`src/rtl/alu_pkg.sv`:
```
// alu_pkg: opcodes and FSM state encoding shared by the ALU request scheduler.
package alu_pkg;
    localparam logic [2:0] OP_NOP  = 3'b000;
    localparam logic [2:0] OP_ADD  = 3'b001;
    localparam logic [2:0] OP_AND  = 3'b010;
    localparam logic [2:0] OP_OR   = 3'b011;
    localparam logic [2:0] OP_MUL  = 3'b100;
    localparam logic [2:0] OP_SUB  = 3'b101;
    localparam logic [2:0] OP_SLT  = 3'b110;
    localparam logic [2:0] OP_ZERO = 3'b111;

    typedef enum logic [1:0] {IDLE, EXEC, RESP} state_t;
endpackage

```
`src/rtl/rr_arb2.sv`:
```
// rr_arb2: two-way round-robin arbiter; ties go to the requester equal to prio.
// Ports: req[1:0] requests, prio tie-break winner, en arbitration enable,
//        gnt[1:0] one-hot grant, id index of the granted requester.
module rr_arb2 (
    input  logic [1:0] req,
    input  logic       prio,
    input  logic       en,
    output logic [1:0] gnt,
    output logic       id
);
    assign gnt[0] = en & req[0] & (~req[1] | ~prio);
    assign gnt[1] = en & req[1] & (~req[0] | prio);
    assign id     = gnt[1];
endmodule

```
`src/rtl/alu_req_sched.sv`:
```
// alu_req_sched: shares one combinational ALU between two requesters with round-robin
// arbitration, operand latching, a multi-cycle MUL window and a tagged response.
// Ports: clk/rst_n clock and async active-low reset; req0_*/req1_* command channels
//        (valid/ready, a, b, op); alu_a/alu_b/alu_sel drive the ALU and alu_r/alu_z
//        return its result; rsp_* is the valid/ready response (id, result, zero);
//        busy is high whenever a command is in flight.
import alu_pkg::*;

module alu_req_sched #(
    parameter int W          = 32,
    parameter int MUL_CYCLES = 3
) (
    input  logic         clk,
    input  logic         rst_n,
    input  logic         req0_valid,
    output logic         req0_ready,
    input  logic [W-1:0] req0_a,
    input  logic [W-1:0] req0_b,
    input  logic [2:0]   req0_op,
    input  logic         req1_valid,
    output logic         req1_ready,
    input  logic [W-1:0] req1_a,
    input  logic [W-1:0] req1_b,
    input  logic [2:0]   req1_op,
    output logic [W-1:0] alu_a,
    output logic [W-1:0] alu_b,
    output logic [2:0]   alu_sel,
    input  logic [W-1:0] alu_r,
    input  logic         alu_z,
    output logic         rsp_valid,
    input  logic         rsp_ready,
    output logic         rsp_id,
    output logic [W-1:0] rsp_r,
    output logic         rsp_z,
    output logic         busy
);
    state_t     state;
    logic       prio;
    logic [3:0] cnt;
    logic [1:0] gnt;
    logic       gnt_id;
    logic [2:0] gnt_op;

    rr_arb2 u_arb (
        .req  ({req1_valid, req0_valid}),
        .prio (prio),
        .en   (state == IDLE),
        .gnt  (gnt),
        .id   (gnt_id)
    );

    assign req0_ready = gnt[0];
    assign req1_ready = gnt[1];
    assign busy       = state != IDLE;
    assign gnt_op     = gnt_id ? req1_op : req0_op;

    // The latches double as the ALU drive, so the ALU inputs never toggle between operations.
    always_ff @(posedge clk or negedge rst_n) begin
        if (!rst_n) begin
            state     <= IDLE;
            prio      <= 1'b0;
            cnt       <= '0;
            alu_a     <= '0;
            alu_b     <= '0;
            alu_sel   <= '0;
            rsp_id    <= 1'b0;
            rsp_valid <= 1'b0;
            rsp_r     <= '0;
            rsp_z     <= 1'b0;
        end else begin
            case (state)
                IDLE: if (|gnt) begin
                    alu_a   <= gnt_id ? req1_a : req0_a;
                    alu_b   <= gnt_id ? req1_b : req0_b;
                    alu_sel <= gnt_op;
                    rsp_id  <= gnt_id;
                    cnt     <= (gnt_op == OP_MUL) ? 4'(MUL_CYCLES - 1) : 4'd0;
                    state   <= EXEC;
                end
                EXEC: if (cnt != 4'd0) begin
                    cnt <= cnt - 4'd1;
                end else begin
                    rsp_r     <= alu_r;
                    rsp_z     <= alu_z;
                    rsp_valid <= 1'b1;
                    state     <= RESP;
                end
                RESP: if (rsp_ready) begin
                    rsp_valid <= 1'b0;
                    prio      <= ~rsp_id;
                    state     <= IDLE;
                end
                default: state <= IDLE;
            endcase
        end
    end
endmodule

```
`config.mk`:
```
export PLATFORM = asap7
export DESIGN_NAME = alu_req_sched
export DESIGN_NICKNAME = d
export VERILOG_FILES = /design/src/rtl/alu_pkg.sv /design/src/rtl/rr_arb2.sv /design/src/rtl/alu_req_sched.sv
export SDC_FILE = /design/constraint.sdc
export NUM_CORES = 1
export LEC_CHECK = 0
export ABC_AREA = 1
export BUFFER_PORTS_ARGS = -buffer_cell BUFx4_ASAP7_75t_R
export CAP_MARGIN = 20
export CORE_UTILIZATION = 54
export CORNER = TC
export DETAILED_ROUTE_END_ITERATION = 12
export PLACE_DENSITY = 0.88
export SYNTH_ARGS = -nofsm -noshare
export SYNTH_HDL_FRONTEND = slang
export SYNTH_SLANG_ARGS = --single-unit
```
`constraint.sdc`:
```
# times in ps, capacitances in fF
create_clock -name clk -period 560 [get_ports clk]
set_input_delay 112 -clock clk [delete_from_list [all_inputs] [get_ports clk]]
set_output_delay 112 -clock clk [all_outputs]
set_load 1 [all_outputs]
```
==> results by group, run 1 <==
Clock network
  – Clk sinks: 109
  – CTS Root Cell: BUFx4
  – CTS tree: built
  – Hold_buf cts: 0
  – H-tree depth: 3
  – Clock Pin Slew Worst Setup and Hold Paths: 31 ps
  – Worst-Skew Late Latency: 65 ps
  – Maximum buffer depth of the clock tree: 2
  – TritonCTS buffer count: 9
  – CTS resizes: 0
  – Postcts setup bufs: 0

Route
  – Via-to-Cell Ratio: 6.52
  – Routed vias: 6697
  – Router iterations before antenna repair: 4
  – M3 WL: 1010 um
  – DR DRC count: 0
  – Routed Antenna Nets: 0
  – WL M2: 669 um
  – M4 WL post-DR: 303 um
  – Avg WL per Cell: 2.12 um
  – Initial DRC count: 188
  – Final wirelength: 2170 um

Cells and area
  – Share of cells above drive strength 1: 33.0%
  – Multi-input logic area: 33.4 um^2
  – Fill count: 713
  – Final net count: 1104
  – Area grow syn2layout: 42.3%
  – FF/Latch Area: 41.3 um^2
  – Ant. Diodes: 0

Flow run
  – # Max-Cap Violations: 0

Die
  – IO Count: 277
  – Starting Density: 55.6%
  – Die span in x: 14.4 um
  – Total Die Area: 208 um^2
  – Std cell rows: 45
  – Die Span Y: 14.4 um
  – Core ar.: 150 um^2

GRT
  – Total Routing Usage GR: 12.5%
  – Largest net degree at the start of global routing: 110
  – Vias in the first global route: 6448
  – Global-route wire length before repair: 3320 um
  – Total grt overflow: 0

Place
  – Port Buffer Count: 276
  – Post-DP HPWL: 1670 um
  – RePlAce Congestion: 0.592
  – Dpl ws: 179 ps

Logic synthesis
  – Seq/Total Area, Yosys: 49.5%
  – Synth Register Bits: 109
  – Mapped Cells: 564
  – Mapped cell area: 83.5 um^2
  – Yosys warns: 1
  – Distinct cells, synth: 24
  – Mapped Avg Cell Area: 0.148 um^2

Worst setup path
  – Worst-case reg-to-reg path depth: 6
  – CP max FO: 5
  – Crit. path cell count: 4
  – Slowest cell on crit path: DFFASRHQNx1
  – Crit-path leading delay family: flip-flops
  – Critical-path cell list: INVx1 > OAI21x1 > NOR2x2 > BUFx4
  – RR Endpoint: alu_a[16]
  – CP bufs+invs: 2
  – CP startpoint kind: flip-flop
  – WS Path Type: reg2out
  – Crit path required time: 448 ps
  – FF-to-FF setup slack: 200 ps
  – Arrival @ worst endpoint: 263 ps
  – Slowest stage delay, CP: 74 ps
  – RR Startpoint: prio
  – Critical Path Sink Type: output port
  – Crit path from: prio

Timing
  – Rel. slew slack: 10.2%
  – Final setup fails: 0
  – Final Max Slew Viols: 0
  – Final worst setup slack: 185 ps
  – WHS: 49.8 ps
  – Crit path time final: 375 ps
  – Clock skew: 3.88 ps
  – Fmax: 2.67 GHz
  – Slew @ Worst Pin: 287 ps
  – RSZ-0062 raised after global routing: no
  – Setup_tns: 0 ps
  – Hold Violations, Final: 0
  – Tcrit/Tclk final: 67.0%

Pwr
  – Leakage dissipation: 0.0854 uW
  – Power per cell area: 11400 nW/um^2
  – Max VDD drop: 5.02 mV

Hold path
  – Hold WC Path Type: in2async

Outcome
  – Status: complete, no violations
[per-stage QoR]
stage          cells  utilization (%)  total power [uW]  cell area [um^2]
2_1_floorplan    672                -               955              88.2
3_3_place_gp    1009             77.2              1210               116
3_5_place_dp    1009             77.2              1220               116
4_1_cts         1025             78.5              1350               118
5_1_grt         1027             79.1              1400               119
6_report        1027             79.1              1360               119
[worst reg2reg max path, stage delays in order, from the launching register on]
cell and delay, ps:
DFFASRHQNx1 76, INVx1 23, OAI21x1 30, NOR2x2 27
BUFx6f 41, AOI21x1 122, OAI22x1 20
[cell type report]
class                   instances  share of cell area (%)
clock buffers                  14                    1.45
clock inverters                 2                   0.135
inverters                     112                    4.21
multi-input cells             307                    28.1
flip-flops and latches        109                    34.8
well taps                      90                    2.21
tie cells                     109                    4.01
repair buffers                284                    25.1
[layout by cell type (no fill, tap or decap)]
cell and instances:
BUFx4 285, DFFASRHQNx1 109, TIEHIx1 109, INVx1 108, NOR2x1 105, AOI21x1 71, OAI22x1 65, AO21x1 39
OAI21x1 8, NAND2x1 8, BUFx6f 4, NAND3x1 3, BUFx8 3, INVx3 2, INVx4 2, INVx2 2
AND3x1 2, BUFx24 2, BUFx3 2, AND2x4 1, NOR2x2 1, NAND2x2 1, XOR2x2 1, OR2x2 1
OR3x1 1, BUFx2 1, BUFx10 1
[sequential cells by signal, indices dropped and copies added, names as in the netlist, 2 cells and up]
signal / flops
alu_b: 32
alu_sel: 3
alu_a: 32
state: 2
cnt: 4
rsp_r: 32
[routing by layer]
layer  vias up  part of all wire [%]  track usage (%)
M1        2428                     -                -
M7           -                     0                0
M4         175                    14             5.55
M5           2                   8.6             6.66
M6           0                     0                0
M2        3496                    31             26.1
M3         596                    47             23.8
[how the worst max path moves through the flow]
stage	endpoint	slack, ps
CTS	req1_ready	182
detailed placement	alu_a[8]	179
global route	req1_ready	172
finish	req1_ready	185
floorplan	req1_ready	228
global placement	alu_a[11]	188
[cell usage after synthesis (all sizes together)]
cell type	number	area share (%)
OR3	1	0.10
TIEHI	1	0.052
DFFASRHQN	109	50
NOR2	106	11
AND2	1	0.17
AND3	2	0.21
BUF	35	4.4
OAI22	65	11
OR2	1	0.10
AO21	39	4.1
XOR2	1	0.19
NAND2	9	1.0
INV	112	6.0
NAND3	3	0.58
AOI21	71	9.9
OAI21	8	1.1
[where the power goes]
| group | leakage, uW | internal (uW) | switching, uW |
|---|---|---|---|
| Clock | 0.00234 | 57.8 | 73.3 |
| Combinational | 0.0639 | 382 | 354 |
| Sequential | 0.0192 | 400 | 92.2 |
| Total | 0.0854 | 840 | 519 |
[kinds of logic after synthesis]
logic type | count (synthesis) | synth area share, %
compound gates | 183 | 26.5
buf+inv | 147 | 10.4
simple gates | 123 | 13.4
flops | 109 | 49.5
xor+xnor | 1 | 0.192
other cells | 1 | 0.0524
(Power assumes the default switching activity.)
==> run 2, diff against run 1 <==
- ABC_AREA: 1 -> 0
- CORE_UTILIZATION: 54 -> 50
- PLACE_DENSITY: 0.88 -> 0.82
- clock period: 560 -> 390 ps (I/O delays scaled with it)
==> run 2 against run 1 <==
Total power grew 44%. Clock power up 33%. Largest cell class unchanged. Critical endpoint unchanged. Worst setup slack worse by 170 ps. Synthesized cell count increased by 14%. Sequential share of layout area is 0.45 points lower. First-iteration DRC count up 11%.
==> results by group, run 2 <==
Die
  – Die Span Y: 15.1 um
  – Total Die Area: 228 um^2
  – Std cell rows: 48
  – Core ar.: 169 um^2
  – Die span in x: 15.1 um
  – Starting Density: 50.8%
  – IO Count: 277

Route
  – M4 WL post-DR: 341 um
  – Router iterations before antenna repair: 4
  – Routed vias: 7112
  – M3 WL: 905 um
  – Final wirelength: 2170 um
  – Initial DRC count: 209
  – Avg WL per Cell: 1.98 um
  – Routed Antenna Nets: 0
  – WL M2: 760 um
  – Via-to-Cell Ratio: 6.47
  – DR DRC count: 0

Cells and area
  – Area grow syn2layout: 40.5%
  – Biggest regs: alu_a (32), alu_b (32), rsp_r (32)
  – Ant. Diodes: 0
  – Final net count: 1171
  – Most frequent cells in the layout: 285 x BUFx4, 112 x INVx1, 109 x DFFASRHQNx1, 109 x TIEHIx1, 101 x AO21x1
  – Share of cells above drive strength 1: 41.2%
  – Commonest non-fill, non-tap cell in the layout: BUFx4

Logic synthesis
  – Largest family of logic cells by synthesized area: compound AO/OA/AOI/OAI gates
  – Synth area leader: DFFASRHQNx1
  – Yosys warns: 1
  – Adder-cell area share of the yosys netlist: 0%
  – Mapped Cells: 645
  – Seq/Total Area, Yosys: 48.2%
  – Mapped Avg Cell Area: 0.133 um^2
  – Post-synth top area share: 48.2%
  – Area fraction in compound gates after synthesis: 20.6%
  – Predominant post-synthesis flop cell: DFFASRHQNx1
  – Xor and xnor area share after synthesis: 0%
  – Synth area leaders: DFFASRHQNx1 48%, AO21x1 10%, OA21x2 8.2%
  – Post-synth top cells: 112 x INVx1, 109 x DFFASRHQNx1, 101 x AO21x1
  – FFs w/ async S/R, synth: 100%
  – Simple-gate share of the synthesized area: 20.6%
  – Distinct cells, synth: 25
  – Cell with the most instances after synthesis: INVx1
  – Mapped cell area: 85.7 um^2
  – Synth Register Bits: 109

Timing
  – Rel. slew slack: 40.0%
  – Final Max Slew Viols: 0
  – Slew @ Worst Pin: 192 ps
  – Tcrit/Tclk final: 96.8%
  – Clock skew: 4.56 ps
  – Final setup fails: 0
  – Crit path time final: 378 ps
  – RSZ-0062 raised after global routing: no
  – Hold Violations, Final: 0
  – Fmax: 2.65 GHz
  – Setup_tns: 0 ps

Clock network
  – CTS tree: built
  – Clk sinks: 109
  – Worst-Skew Late Latency: 68 ps
  – Hold_buf cts: 0
  – CTS Root Cell: BUFx4
  – Maximum buffer depth of the clock tree: 2
  – Clock Pin Slew Worst Setup and Hold Paths: 31 ps
  – TritonCTS buffer count: 9
  – Postcts setup bufs: 0
  – H-tree depth: 3
  – CTS resizes: 0

Worst setup path
  – CP max FO: 37
  – Critical Path Sink Type: output port
  – FF-to-FF setup slack: 20 ps
  – Arrival @ worst endpoint: 300 ps
  – CP startpoint kind: flip-flop
  – Crit path required time: 312 ps
  – WS Path Type: reg2out

Place
  – Post-DP HPWL: 1600 um
  – RePlAce Congestion: 0.583
  – Port Buffer Count: 276

Pwr
  – Max VDD drop: 4.82 mV
  – Power per cell area: 16300 nW/um^2
  – Total power: 1960 uW
  – Leakage dissipation: 0.0909 uW

GRT
  – Total grt overflow: 0
  – Global-route wire length before repair: 3380 um
  – Vias in the first global route: 6619
  – Largest net degree at the start of global routing: 88
  – Total Routing Usage GR: 11.6%

Flow run
  – # Max-Cap Violations: 0

Hold path
  – Hold WC Path Type: in2async

Outcome
  – Status: complete, no violations
## run 2: cell count changes after synthesis, moves of 39 or more
cell     before  now
NOR2x1      105    2
AOI21x1      71    0
OA21x2        0   69
AND4x1        0   68
NAND2x1       8   73
OAI22x1      65    0
AO21x1       39  101
BUFx2         9   48
## run 2: worst max-delay path, cell delays in order, from the launching register on
cell	delay [ps]
DFFASRHQNx1	87
AND2x4	55
INVx4	15
OR3x1	36
INVx1	12
BUFx4	25
## run 2: where the power goes
part,switching [uW],total [uW],leakage [uW],internal [uW]
Combinational,485,1110,0.0694,623
Clock,113,174,0.00194,61.3
Sequential,103,675,0.0196,571
## run 2: kinds of logic after synthesis
group / Yosys count
AND/OR/NAND/NOR: 188
AO/OA/AOI/OAI: 182
buffers and inverters: 165
flip-flops: 109
other: 1
## run 2: metrics by stage
step                      hold WS (ps)  worst slack, ps  utilization [%]  instance area (um^2)  std cells
after floorplan                   55.2              103                -                  90.4        753
after global placement            57.4             75.3             70.4                   119       1084
after detailed placement          57.9             76.1             70.4                   119       1084
after CTS                         31.8             10.9             71.4                   120       1099
after global routing              27.3            0.968             71.4                   120       1099
final                             26.4             12.5             71.4                   120       1099
## run 2: worst paths after layout
check	from	to	depth (start not counted)
min in group clk	rsp_ready	state[1]	3
hold reg to reg	rsp_valid	rsp_valid	1
max in group asynchronous	rst_n	rsp_r[21]	2
setup / recovery	state[1]	req1_ready	5
hold / removal	rst_n	rsp_r[14]	1
setup reg to reg	state[1]	cnt[1]	5
## run 2: layout make-up
cell class / instances / area [um^2]
Timing Repair Buffer: 287 / 29.7
Fill cell: 919 / 48.3
Clock inverter: 4 / 0.394
Multi-Input combinational cell: 370 / 35.2
Clock buffer: 11 / 1.20
Sequential cell: 109 / 41.3
Inverter: 113 / 4.99
Tie cell: 109 / 4.77
Tap cell: 96 / 2.80
## run 2: per-layer routing
metal | track usage, % | share of wire, % | vias up
M1 | - | - | 2709
M2 | 26.6 | 35 | 3690
M3 | 19.5 | 42 | 562
M4 | 5.97 | 16 | 151
M5 | 5.87 | 7.6 | 0
M6 | 0 | 0 | 0
M7 | 0 | 0 | -
==> run 3, diff against run 2 <==
==> constraint.sdc (replaced) <==
# times in ps, capacitances in fF
create_clock -name clk -period 390 [get_ports clk]
set_input_delay 39 -clock clk [delete_from_list [all_inputs] [get_ports clk]]
set_output_delay 39 -clock clk [all_outputs]
set_load 1 [all_outputs]
==> run 3 against run 2 <==
Worst setup slack better by 7.6 ps. Via count decreased by 0.30%. Maximum frequency up 2.1%. Critical path type unchanged. Largest cell class unchanged. Highest routed layer unchanged.
==> results by group, run 3 (same netlist as run 2, synthesis figures left out) <==
Outcome
  – Status: complete, no violations

GRT
  – Largest net degree at the start of global routing: 75
  – Total grt overflow: 0
  – Vias in the first global route: 6606
  – Global-route wire length before repair: 3390 um
  – Total Routing Usage GR: 11.6%

Worst setup path
  – Slowest cell on crit path: DFFASRHQNx1
  – RR Startpoint: prio
  – Crit path required time: 351 ps
  – CP startpoint kind: flip-flop
  – Critical-path cell list: AND2x4 > BUFx5 > OA211x2 > BUFx4
  – Worst-case reg-to-reg path depth: 5
  – Slowest stage delay, CP: 76 ps
  – Arrival @ worst endpoint: 331 ps
  – FF-to-FF setup slack: 91 ps
  – RR Endpoint: alu_a[13]
  – CP max FO: 70
  – WS Path Type: reg2out
  – Critical Path Sink Type: output port

Cells and area
  – Fill count: 916
  – Share of cells above drive strength 1: 41.4%
  – Commonest non-fill, non-tap cell in the layout: BUFx4
  – Most frequent cells in the layout: 285 x BUFx4, 112 x INVx1, 109 x DFFASRHQNx1, 109 x TIEHIx1, 101 x AO21x1
  – FF/Latch Area: 41.3 um^2
  – Multi-input logic area: 35.2 um^2
  – Area grow syn2layout: 41.1%
  – Biggest regs: alu_a (32), alu_b (32), rsp_r (32)
  – Post-route cell area: 121 um^2
  – Ant. Diodes: 0
  – Final net count: 1174

Route
  – Avg WL per Cell: 1.95 um
  – Final wirelength: 2160 um
  – Via-to-Cell Ratio: 6.43
  – Initial DRC count: 145
  – Routed Antenna Nets: 0
  – Router iterations before antenna repair: 4
  – DR DRC count: 0
  – Routed vias: 7091

Timing
  – Final Max Slew Viols: 0
  – Tcrit/Tclk final: 94.8%
  – Hold Violations, Final: 0
  – Clock skew: 4.89 ps
  – Rel. slew slack: 32.9%
  – Final setup fails: 0
  – Slew @ Worst Pin: 215 ps
  – Fmax: 2.70 GHz
  – RSZ-0062 raised after global routing: no
  – Setup_tns: 0 ps
  – Crit path time final: 370 ps

Pwr
  – Power per cell area: 16300 nW/um^2
  – Combinational share of power: 56.5%
  – Sequential fraction of design power: 34.1%
  – Clk pwr share: 9.4%
  – Pint: 1260 uW
  – Switching portion of total power: 35.9%
  – Max VDD drop: 4.91 mV
  – Leakage dissipation: 0.0913 uW
  – Sw power: 707 uW

Die
  – Starting Density: 50.8%
  – IO Count: 277
  – Total Die Area: 228 um^2
  – Core ar.: 169 um^2
  – Std cell rows: 48
  – Die span in x: 15.1 um
  – Die Span Y: 15.1 um

Place
  – RePlAce Congestion: 0.572
  – Port Buffer Count: 276
  – Post-Place Cell Area: 119 um^2
  – Post-DP HPWL: 1610 um

Flow run
  – # Max-Cap Violations: 0

Hold path
  – Hold WC Path Type: in2async

Clock network
  – CTS tree: built
  – Clock Pin Slew Worst Setup and Hold Paths: 33 ps
  – Maximum buffer depth of the clock tree: 2
  – CTS Root Cell: BUFx4
  – Worst-Skew Late Latency: 67 ps
  – Clk sinks: 109
  – H-tree depth: 3
  – TritonCTS buffer count: 9
==> run 3: metrics by stage <==
stage	total power [uW]	utilization [%]	hold slack, ps	worst slack [ps]	instances
after floorplan	1420	-	17.8	126	753
after global placement	1780	70.3	56.7	58.1	1084
after detailed placement	1790	70.3	59.1	56.6	1084
after CTS	1970	71.6	0.448	5.01	1101
after global routing	2040	71.7	3.92	5.62	1103
final	1970	71.7	3.47	20.1	1103
==> run 3: power by group through the flow <==
stage,sequential [uW],combinational [uW],clock [uW]
2_1_floorplan,671,745,0
3_3_place_gp,683,1100,0
3_5_place_dp,685,1110,0
4_1_cts,674,1110,188
5_1_grt,682,1170,196
6_report,672,1110,185
==> run 3: cell type report <==
cell class	instances	area share [%]
clock buffers	11	1.07
clock inverters	5	0.579
inverters	113	4.12
multi-input cells	370	29.1
flip-flops and latches	109	34.2
well taps	96	2.32
tie cells	109	3.94
repair buffers	290	24.6
==> run 3: worst max-delay path by stage <==
stage             start    endpoint  slack [ps]  cells after the start
2_1_floorplan    cnt[0]    state[1]         126                      5
3_3_place_gp   state[1]  req0_ready          58                      4
3_5_place_dp   state[1]  req0_ready          57                      4
4_1_cts        state[1]  req0_ready           5                      4
5_1_grt        state[0]  req0_ready           6                      4
6_report       state[0]  req0_ready          20                      4
==> run 3: per-layer routing <==
layer	vias up	wire [um]	track usage, %	part of all wire, %
M4	139	328	5.72	15
M2	3669	752	26.9	35
M1	2716	-	-	-
M5	0	154	5.33	7.1
M3	567	919	19.8	43
M6	0	0	0	0
M7	-	0	0	0
==> run 3: timing repair <==
| item | CTS | global route |
|---|---|---|
| setup buffers | 0 | 1 |
| endpoints found under the setup margin | 1 | 1 |
| hold buffers | 1 | 1 |
| hold endpoints to repair | 1 | 4 |
| resized for setup | 3 | 0 |
==> run 3: worst max-delay path: cells and delay by family, from the launching register on <==
kind	cells	cell delay, ps
AOI/OAI and AO/OA	1	65
buffers and inverters	2	79
DFF	1	76
and+or+nand+nor	1	31
